**src/rtl/sync_to_async_tx.sv**
```systemverilog
// Synchronous valid/ready to 4-phase bundled-data bridge with a small FIFO and an ack_in synchroniser.
// Optional ack watchdog (timeout_err port) is compiled in when ACK_TIMEOUT_EN is defined.
module sync_to_async_tx #(
    parameter int DATA_W         = 8,
    parameter int FIFO_DEPTH     = 4,
    parameter int SYNC_STAGES    = 2,
    parameter int SETUP_CYCLES   = 1,
    parameter int TIMEOUT_CYCLES = 255
) (
    input  logic                          clk,
    input  logic                          rst,
    input  logic [DATA_W-1:0]             in_data,
    input  logic                          in_valid,
    output logic                          in_ready,
    output logic [DATA_W-1:0]             data_out,
    output logic                          req_out,
    input  logic                          ack_in,
    output logic                          busy,
    output logic [$clog2(FIFO_DEPTH):0]   fifo_count
`ifdef ACK_TIMEOUT_EN
    ,
    output logic                          timeout_err
`endif
);
    localparam int AW = $clog2(FIFO_DEPTH);
    localparam int PW = AW + 1;
    localparam int SW = (SETUP_CYCLES > 1) ? $clog2(SETUP_CYCLES) : 1;
    localparam logic [PW-1:0] FULL_CNT   = PW'(FIFO_DEPTH);
    localparam logic [SW-1:0] SETUP_LAST = SW'(SETUP_CYCLES - 1);

    if (FIFO_DEPTH < 2 || (FIFO_DEPTH & (FIFO_DEPTH - 1)) != 0) begin : g_bad_depth
        $error("FIFO_DEPTH must be a power of 2 and at least 2");
    end
    if (SYNC_STAGES < 2) begin : g_bad_sync
        $error("SYNC_STAGES must be at least 2");
    end
    if (SETUP_CYCLES < 1 || TIMEOUT_CYCLES < 1) begin : g_bad_cycles
        $error("SETUP_CYCLES and TIMEOUT_CYCLES must be at least 1");
    end

    typedef enum logic [1:0] {IDLE, SETUP, REQ_HI, REQ_LO} state_t;

    state_t                   state_q, state_d;
    logic                     req_d, pop, push, full, empty;
    logic [SW-1:0]            setup_cnt, cnt_d;
    logic [PW-1:0]            wr_ptr, rd_ptr;
    logic [DATA_W-1:0]        mem [FIFO_DEPTH];
    logic [SYNC_STAGES-1:0]   ack_sync, sync_vld;
    logic                     ack_s, ack_clear;

    // sync_vld fills behind reset so the cleared synchroniser is not mistaken
    // for a low acknowledge while a stale ack_in is still high.
    always_ff @(posedge clk) begin
        if (rst) begin
            ack_sync <= '0;
            sync_vld <= '0;
        end else begin
            ack_sync <= {ack_sync[SYNC_STAGES-2:0], ack_in};
            sync_vld <= {sync_vld[SYNC_STAGES-2:0], 1'b1};
        end
    end

    assign ack_s     = ack_sync[SYNC_STAGES-1];
    assign ack_clear = sync_vld[SYNC_STAGES-1] && !ack_s;

    assign fifo_count = wr_ptr - rd_ptr;
    assign full       = (fifo_count == FULL_CNT);
    assign empty      = (wr_ptr == rd_ptr);
    assign in_ready   = !full;
    assign push       = in_valid && in_ready;
    assign busy       = (state_q != IDLE) || (fifo_count != '0);

    always_comb begin
        state_d = state_q;
        req_d   = req_out;
        cnt_d   = setup_cnt;
        pop     = 1'b0;
        case (state_q)
            IDLE: if (!empty && ack_clear) begin
                pop     = 1'b1;
                cnt_d   = '0;
                state_d = SETUP;
            end
            SETUP: if (setup_cnt == SETUP_LAST) begin
                req_d   = 1'b1;
                state_d = REQ_HI;
            end else begin
                cnt_d = setup_cnt + SW'(1);
            end
            REQ_HI: if (ack_s) begin
                req_d   = 1'b0;
                state_d = REQ_LO;
            end
            REQ_LO: if (!ack_s) state_d = IDLE;
            default: state_d = IDLE;
        endcase
    end

    always_ff @(posedge clk) begin
        if (rst) begin
            state_q   <= IDLE;
            req_out   <= 1'b0;
            data_out  <= '0;
            setup_cnt <= '0;
            wr_ptr    <= '0;
            rd_ptr    <= '0;
        end else begin
            state_q   <= state_d;
            req_out   <= req_d;
            setup_cnt <= cnt_d;
            if (push) wr_ptr <= wr_ptr + PW'(1);
            if (pop) begin
                rd_ptr   <= rd_ptr + PW'(1);
                data_out <= mem[rd_ptr[AW-1:0]];
            end
        end
    end

    always_ff @(posedge clk) begin
        if (push) mem[wr_ptr[AW-1:0]] <= in_data;
    end

`ifdef ACK_TIMEOUT_EN
    localparam int TW = $clog2(TIMEOUT_CYCLES + 1);
    logic [TW-1:0] wd_cnt;
    logic          wd_entry, wd_active;

    assign wd_entry  = (state_d != state_q) && (state_d == REQ_HI || state_d == REQ_LO);
    assign wd_active = (state_q == REQ_HI) || (state_q == REQ_LO);

    // Error latches on the same edge the count reaches the limit; the FSM keeps waiting.
    always_ff @(posedge clk) begin
        if (rst) begin
            wd_cnt      <= '0;
            timeout_err <= 1'b0;
        end else if (wd_entry) begin
            wd_cnt <= '0;
        end else if (wd_active) begin
            if (wd_cnt != TW'(TIMEOUT_CYCLES)) wd_cnt <= wd_cnt + TW'(1);
            if (wd_cnt == TW'(TIMEOUT_CYCLES - 1)) timeout_err <= 1'b1;
        end
    end
`endif

endmodule

```
**config.mk**
```make
export PLATFORM = ihp-sg13g2
export DESIGN_NAME = sync_to_async_tx
export DESIGN_NICKNAME = d
export VERILOG_FILES = /design/src/rtl/sync_to_async_tx.sv
export SDC_FILE = /design/constraint.sdc
export NUM_CORES = 1
export LEC_CHECK = 0
export BUFFER_PORTS_ARGS = -buffer_cell sg13g2_buf_2
export CORE_MARGIN = 22
export CORE_UTILIZATION = 62
export CTS_CLUSTER_DIAMETER = 30
export CTS_CLUSTER_SIZE = 4
export DETAILED_ROUTE_END_ITERATION = 8
export GPL_ROUTABILITY_DRIVEN = 0
export GPL_TIMING_DRIVEN = 0
export PLACE_DENSITY = 0.92
export SLEW_MARGIN = 0
export SYNTH_ARGS = -nofsm -noshare
export SYNTH_HDL_FRONTEND = slang
export SYNTH_SLANG_ARGS = --single-unit
```
**constraint.sdc**
```tcl
create_clock -name clk -period 2 [get_ports clk]
set_clock_uncertainty 0.1 [all_clocks]
set_input_delay 0.1 -clock clk [delete_from_list [all_inputs] [get_ports clk]]
set_output_delay 0.1 -clock clk [all_outputs]
set_load 0.02 [all_outputs]
```
* Word-level counts from Yosys, hierarchy flattened *
Memories as Yosys holds them, arrays and structs flattened. A register that Yosys moved wholly into a read port is not among the register bits.
Index checks and enable logic that the tools add are counted.
W data, S select, Z words.

word-level totals
  output and inout port bits = 14
  bits in writable memories = 32
  memories = 1
  bits in registers = 14
  input port bits = 12

operators by class
  reductions and logical operators = 15
  multiplexer cells = 16
  equal/unequal tests = 9
  add/subtract/negate cells = 4

memories
  name  words  width  read ports  clocked after Yosys merged registers in  wr ports  RTL line  RTL
  mem   4      8      1           1                                        1         47        logic [DATA_W-1:0] mem [FIFO_DEPTH];

operators by type and width
  cell                   number
  $mux W1                9
  $mux W2                4
  $ne A2 B2 Y1 const B   4
  $pmux W2 S4            1
  $add A3 B1 Y3 const B  2
  $reduce_bool A2 Y1     3
  $eq A2 B2 Y1 const B   2
  $pmux W1 S2            2
  $reduce_and A4 Y1      1
  $eq A3 B3 Y1           1
  $eq A3 B3 Y1 const B   1
  $logic_and A1 B1 Y1    3
  $logic_not A1 Y1       3
  $reduce_and A3 Y1      1
  $reduce_bool A3 Y1     1
  $sub A3 B3 Y3          1
  $eq A2 B1 Y1 const B   1
  $logic_not A2 Y1       1
  $reduce_and A2 Y1      1
  $add A1 B1 Y1 const B  1
  $logic_or A1 B1 Y1     1

* Longest topological paths before layout *
Gate-level depths: netlist (run 1).

  depth in word-level cells = 6
  mapped depth = 7
  mapped depth without buffers = 6

* Worst setup path after synthesis (run 1) *
No wires, ideal clock.

  path kind = register to register
  from = register rd_ptr[0]
  to = memory mem[0][0]
  clock period less this slack = 1339 ps
  data arrival time = 1117 ps
  required time = 1778 ps
  stages on the path, launching flop included = 7
  path slack = 661 ps
  cell sequence = dfrbpq_1 -> buf_4 -> xnor2_1 -> inv_1 -> nor3_2 -> nor4_2 -> mux2_1

between the ends
  longest elaborated chain between the ends = 6

ends and longest elaborated chain
  element                        RTL line  RTL
  start, declared                46        logic [PW-1:0] wr_ptr, rd_ptr;
  start signal, assigned         113       rd_ptr <= rd_ptr + PW'(1);
  $sub A3 B3 Y3                  66        assign fifo_count = wr_ptr - rd_ptr;
  via fifo_count[0]              19        output logic [$clog2(FIFO_DEPTH):0] fifo_count
  $eq A3 B3 Y1                   67        assign full = (fifo_count == FULL_CNT);
  $logic_not A1 Y1               69        assign in_ready = !full;
  $logic_and A1 B1 Y1            70        assign push = in_valid && in_ready;
  $mux W1                        120       if (push) mem[wr_ptr[AW-1:0]] <= in_data;
  $mux W1 (not written as such)  120
  end, declared                  47

The timed path passes the listed nets, and every way through them passes these cells.

* Worst setup path in the final report (run 1) *
  from = register rd_ptr[1]
  to = memory mem[2][3]

between the ends
  longest elaborated chain between the ends = 6

ends and longest elaborated chain
  element                        RTL line
  $sub A3 B3 Y3                  66
  $eq A3 B3 Y1                   67
  $logic_not A1 Y1               69
  $logic_and A1 B1 Y1            70
  $mux W1                        120
  $mux W1 (not written as such)  120

Every way passes these cells.

==> flow_summary.json, run 1 <==
{
  "outcome": "finished, final reports clean",
  "cts_num_sinks": 53,
  "fp.dieH_um": 129,
  "ys_top_cells_by_area": "dfrbpq_1 (58%), mux2_1 (14%), mux4_1 (6.8%)",
  "rsz0062_at_grt": "no",
  "setup_tns_ps": 0,
  "path_cells": "buf_8, xor2_1, nor3_2, nor4_2, mux2_1",
  "yosys_warnings": 1,
  "core_mm2": 0.00707,
  "hold_class": "flop to flop",
  "synth_top_cell_by_area": "dfrbpq_1",
  "ir_drop_mv": 5.52,
  "drv_fanout": 0,
  "synth_top_flop_cell": "dfrbpq_1",
  "tightest_slew_ps": 646,
  "synth_xor_area_frac": 0.0226,
  "drt-total-wl_um": 7520,
  "maxSlewViolCount": 0,
  "synthSimpleGateAreaFrac": 0.0990,
  "io_pins": 26,
  "crit_path_start_kind": "flop",
  "hold_viol": 0,
  "synthCells": 192,
  "setup_violations": 0,
  "layout_common_cells": "dfrbpq_1 (53), tiehi (53), mux2_1 (34), buf_2 (25), buf_1 (16)",
  "drt-pass1-iter-count": 4,
  "portBuffers": 25,
  "drt-initial-drc-count": 123,
  "grt_pass1_wl_um": 11900,
  "wl_metal4_um": 233,
  "path_buf_inv": 1,
  "hpwl_um": 5610,
  "fmax_mhz": 610,
  "synth.area.mux_share": 0.205,
  "cts_setup_buffers": 0,
  "initial_core_util": 0.636,
  "cp_top_family": "simple AND/OR/NAND/NOR gates",
  "dieWidth_um": 129,
  "drive_gt1_frac": 0.142,
  "clock_path_buffers": 2,
  "grt_pass1_vias": 1767,
  "antenna_found_initial": 0,
  "synth_seq_cells": 53,
  "dr_wl_metal3_um": 3050,
  "clk_latency_ps": 240,
  "cpPeakStageDelay_ps": 520,
  "avgSynthCellArea_um2": 23.4,
  "yosysSeqAreaShare": 0.578,
  "postRouteAntennaNets": 0,
  "ctsHtreeMaxLevel": 3,
  "route.layer.metal2.wl_um": 4240,
  "crit_fanout": 8,
  "wl_per_cell_um": 24.9,
  "p_leak_nw": 133,
  "syn_to_final_growth_pct": 22.5,
  "period_minus_slack_ps": 1640,
  "via_per_inst": 5.54,
  "die-area_mm2": 0.0167,
  "hold_depth": 1,
  "p_per_area_mw_per_mm2": 504,
  "path_class": "flop to flop",
  "grt_use_total": 0.0671,
  "cts-buffers-inserted": 9,
  "grt_max_degree": 9,
  "drc": 0,
  "synth_comb_area_leader": "multiplexers",
  "synth_compound_area_frac": 0.0549,
  "synth_area_mm2": 0.00449,
  "slew_headroom": 0.742,
  "required_ps": 2020,
  "vias": 1674,
  "worst-path-stages": 5,
  "rows": 22,
  "clkTransAtPathRegs_ps": 50,
  "antenna_cells": 0,
  "cts_root_buf": "buf_4",
  "synth_top_cell_area_share": 0.578,
  "crit_arrival_ps": 1660,
  "grt_overflow": 0,
  "critical_path.slowest_cell": "nor4_2",
  "crit_path_end_kind": "flop",
  "finish.utilization": 0.779,
  "cts_tree": "built",
  "post-route-period-util": 0.820,
  "synth_cell_types": 25,
  "maxCapViolations": 0,
  "n_tap_cell": 0,
  "nets": 313,
  "r2r_cells": 5
}
-- through the flow --
step	setup slack [ps]	hold slack, ps	power, mW	area, µm²	std cells
final	360	165	2.77	5500	302
after CTS	371	167	2.79	5500	302
after global placement	412	150	2.34	5100	269
after floorplan	661	90.1	2.20	4870	244
after global routing	234	170	2.89	5500	302
after detailed placement	399	150	2.39	5160	278
-- registers in the layout, indices dropped and copies added (netlist names) --
signal    cells
rd_ptr        3
ack_sync      2
mem          32
data_out      8
sync_vld      2
state_q       2
wr_ptr        3
req_out       1
-- cells by family (layout without fill, tap and decap cells) --
logic type	after synthesis	count (layout)
AOI/OAI and AO/OA	27	27
xor gates and xnor gates	7	7
and+or+nand+nor	44	44
muxes	42	42
other	1	53
buffers and inverters	18	76
DFF	53	53
-- area by class of cell --
| class | count | area, µm² |
|---|---|---|
| multi-input combinational | 120 | 1710 |
| clock inverter | 3 | 16.3 |
| tie | 53 | 385 |
| timing repair buffer | 46 | 488 |
| inverter | 6 | 32.7 |
| buffer | 12 | 142 |
| fill | 276 | 1560 |
| clock buffer | 9 | 131 |
| sequential | 53 | 2600 |
-- path summary, 6_finish.rpt --
path                 endpoint  slack, ps         from
setup / recovery    mem[2][3]        360    rd_ptr[1]
hold / removal    ack_sync[1]        160  ack_sync[0]
setup reg to reg    mem[2][3]        360    rd_ptr[1]
hold reg to reg   ack_sync[1]        160  ack_sync[0]
-- synthesized netlist by cell type (2+ instances only) --
cell type	instances
a21oi_1	12
nand2_1	4
mux2_1	34
o21ai_1	14
xnor2_1	5
nand3b_1	3
mux4_1	8
nor4_2	2
buf_4	3
buf_8	2
nor3_1	3
buf_1	7
nand3_1	11
nor3_2	2
xor2_1	2
nor2b_1	7
inv_1	6
nor2_1	5
dfrbpq_1	53
nand4_1	4
-- routing by layer --
| metal | global-route usage | vias up | share of wire |
|---|---|---|---|
| Metal3 | 0.0944 | 41 | 0.41 |
| Metal5 | 0 | - | 0 |
| Metal2 | 0.186 | 728 | 0.56 |
| Metal1 | - | 905 | - |
| Metal4 | 0 | 0 | 0.031 |
-- worst register-to-register path, delay by kind of cell, from the launching register on --
family / cells / stage delay, ps
xor+xnor: 1 / 180
buf+inv: 1 / 90
flops: 1 / 200
mux: 1 / 280
simple gates: 2 / 660
-- power by group --
| part | total, mW | switching [mW] | internal, mW |
|---|---|---|---|
| Combinational | 0.602 | 0.288 | 0.314 |
| Sequential | 1.78 | 0.0765 | 1.71 |
| Clock | 0.390 | 0.219 | 0.170 |
| Total | 2.77 | 0.584 | 2.19 |
-- timing repair --
| action | in CTS | in global routing |
|---|---|---|
| setup endpoints to repair | 0 | 0 |
| endpoints found under the hold margin | 37 | 0 |
| gates resized for setup | 0 | 0 |
| hold buffers | 12 | 0 |
Note: power is estimated with default switching activity, not from simulation.
==> inputs of run 2 (changes only) <==
--- a/config.mk
+++ b/config.mk
@@ -7,13 +7,13 @@
 export LEC_CHECK = 0
 export BUFFER_PORTS_ARGS = -buffer_cell sg13g2_buf_2
 export CORE_MARGIN = 22
-export CORE_UTILIZATION = 62
+export CORE_UTILIZATION = 52
 export CTS_CLUSTER_DIAMETER = 30
 export CTS_CLUSTER_SIZE = 4
 export DETAILED_ROUTE_END_ITERATION = 8
 export GPL_ROUTABILITY_DRIVEN = 0
 export GPL_TIMING_DRIVEN = 0
-export PLACE_DENSITY = 0.92
+export PLACE_DENSITY = 0.83
 export SLEW_MARGIN = 0
 export SYNTH_ARGS = -nofsm -noshare
 export SYNTH_HDL_FRONTEND = slang
==> constraint.sdc (replaced) <==
create_clock -name clk -period 1.5 [get_ports clk]
set_clock_uncertainty 0.1 [all_clocks]
set_input_delay 0.075 -clock clk [delete_from_list [all_inputs] [get_ports clk]]
set_output_delay 0.075 -clock clk [all_outputs]
set_load 0.02 [all_outputs]
==> run 2 against run 1 <==
Final area increased by 1.5%. Global-route usage down 1.1 points. Register-to-register slack got worse by 280 ps. Fmax up 15%. Utilization fell by 11 points.
==> flow_summary.json, run 2 (synthesized netlist as in run 1, its figures left out) <==
{
  "vias": 1695,
  "p_sw_uw": 781,
  "n_tap_cell": 0,
  "fmax_mhz": 702,
  "maxSlewViolCount": 0,
  "crit_arrival_ps": 1440,
  "via_per_inst": 5.56,
  "maxCapViolations": 0,
  "cts_root_buf": "buf_4",
  "drv_fanout": 0,
  "post-route-period-util": 0.949,
  "period_minus_slack_ps": 1420,
  "hpwl_um": 5340,
  "p_seq_frac": 0.637,
  "nets": 316,
  "outcome": "finished, final reports clean",
  "hold_viol": 0,
  "drt-total-wl_um": 7480,
  "crit_path_end_kind": "flop",
  "sequential_cell_area_mm2": 0.00260,
  "postRouteAntennaNets": 0,
  "dieWidth_um": 137,
  "hp-start": "ack_sync[0]",
  "place_area_mm2": 0.00516,
  "path_class": "flop to flop",
  "setup_violations": 0,
  "startpoint": "rd_ptr[1]",
  "timing.rr.start": "rd_ptr[1]",
  "wl_per_cell_um": 24.5,
  "ir_drop_mv": 3.12,
  "fin_area_mm2": 0.00559,
  "clock_path_buffers": 2,
  "fp.dieH_um": 137,
  "required_ps": 1510,
  "grt_pass1_vias": 1799,
  "finish.utilization": 0.665,
  "grt_max_degree": 9,
  "finalPower_mw": 3.72,
  "drt-pass1-iter-count": 4,
  "largest_register_ffs": 32,
  "cts_num_sinks": 53,
  "drt-initial-drc-count": 107,
  "grt_overflow": 0,
  "multi_input_area_mm2": 0.00172,
  "p_int_mw": 2.94,
  "grt_pass1_wl_um": 11800,
  "layout_common_cells": "dfrbpq_1 (53), tiehi (53), mux2_1 (34), buf_2 (27)",
  "die-area_mm2": 0.0188,
  "grt_use_total": 0.0562,
  "clk_latency_ps": 230,
  "p_leak_nw": 209,
  "syn_to_final_growth_pct": 24.4,
  "ff2ff_setup_slack_ps": 80,
  "switching_share": 0.210,
  "portBuffers": 25,
  "rows": 24,
  "slew_headroom": 0.872,
  "comb_power_share": 0.223,
  "hold_class": "flop to flop",
  "cts_tree": "built",
  "crit_fanout": 8,
  "initial_core_util": 0.535,
  "pwr-share-clk": 0.140,
  "nFillCells": 398,
  "tightest_slew_ps": 321,
  "io_pins": 26,
  "drive_gt1_frac": 0.167,
  "drc": 0,
  "rsz0062_at_grt": "yes",
  "cts-buffers-inserted": 9,
  "ctsHtreeMaxLevel": 3,
  "antenna_cells": 0,
  "crit_path_start_kind": "flop",
  "p_per_area_mw_per_mm2": 666,
  "antenna_found_initial": 0,
  "clkTransAtPathRegs_ps": 50,
  "core_mm2": 0.00840
}
==> run 2: layout make-up <==
| type | count | area share |
|---|---|---|
| buffer | 12 | 0.0257 |
| clock buffer | 9 | 0.0234 |
| clock inverter | 3 | 0.00292 |
| inverter | 6 | 0.00617 |
| multi-input combinational | 120 | 0.308 |
| sequential | 53 | 0.465 |
| tie | 53 | 0.0689 |
| timing repair buffer | 49 | 0.100 |
==> run 2: worst max-delay path, cell delays in order (launching register included) <==
cell and delay, ps:
dfrbpq_1 200, buf_8 90, xor2_1 180, nor3_2 110
buf_1 130, nor4_2 190, buf_8 140, mux2_1 170
==> run 2: power groups by stage <==
stage / clock network, mW / logic [mW] / registers, mW
2_1_floorplan: 0 / 0.556 / 2.38
3_3_place_gp: 0 / 0.733 / 2.39
3_5_place_dp: 0 / 0.776 / 2.40
4_1_cts: 0.537 / 0.816 / 2.37
5_1_grt: 0.582 / 0.888 / 2.39
6_report: 0.521 / 0.829 / 2.37
==> run 2: per-stage QoR <==
stage / setup WS [ps] / instances / TNS (ps) / hold WS [ps]
floorplan: 161 / 244 / 0 / 65.1
global placement: -96.7 / 269 / -1440 / 130
detailed placement: -102 / 278 / -1560 / 130
CTS: 17.2 / 303 / 0 / 161
global route: -12.2 / 305 / -12.2 / 175
finish: 76.0 / 305 / 0 / 161
==> run 2: final timing paths <==
| check | cells after the start | to |
|---|---|---|
| hold / removal | 1 | ack_sync[1] |
| setup reg to reg | 7 | mem[2][1] |
| setup / recovery | 7 | mem[2][1] |
| hold reg to reg | 1 | ack_sync[1] |
==> run 2: timing repair <==
item / 4_1_cts / 5_1_grt
endpoints found under the hold margin: 37 / 0
setup endpoints to repair: 25 / 17
gates cloned: 0 / 0
setup buffers: 2 / 2
hold buffers: 11 / 0
pin swaps: 2 / 2
gates resized for setup: 4 / 2
==> run 2: routing by layer <==
layer | vias to the layer above | track usage | routed length [µm]
Metal1 | 913 | - | -
Metal2 | 757 | 0.155 | 4300
Metal3 | 25 | 0.0795 | 3000
Metal4 | 0 | 0 | 182
Metal5 | - | 0 | 0
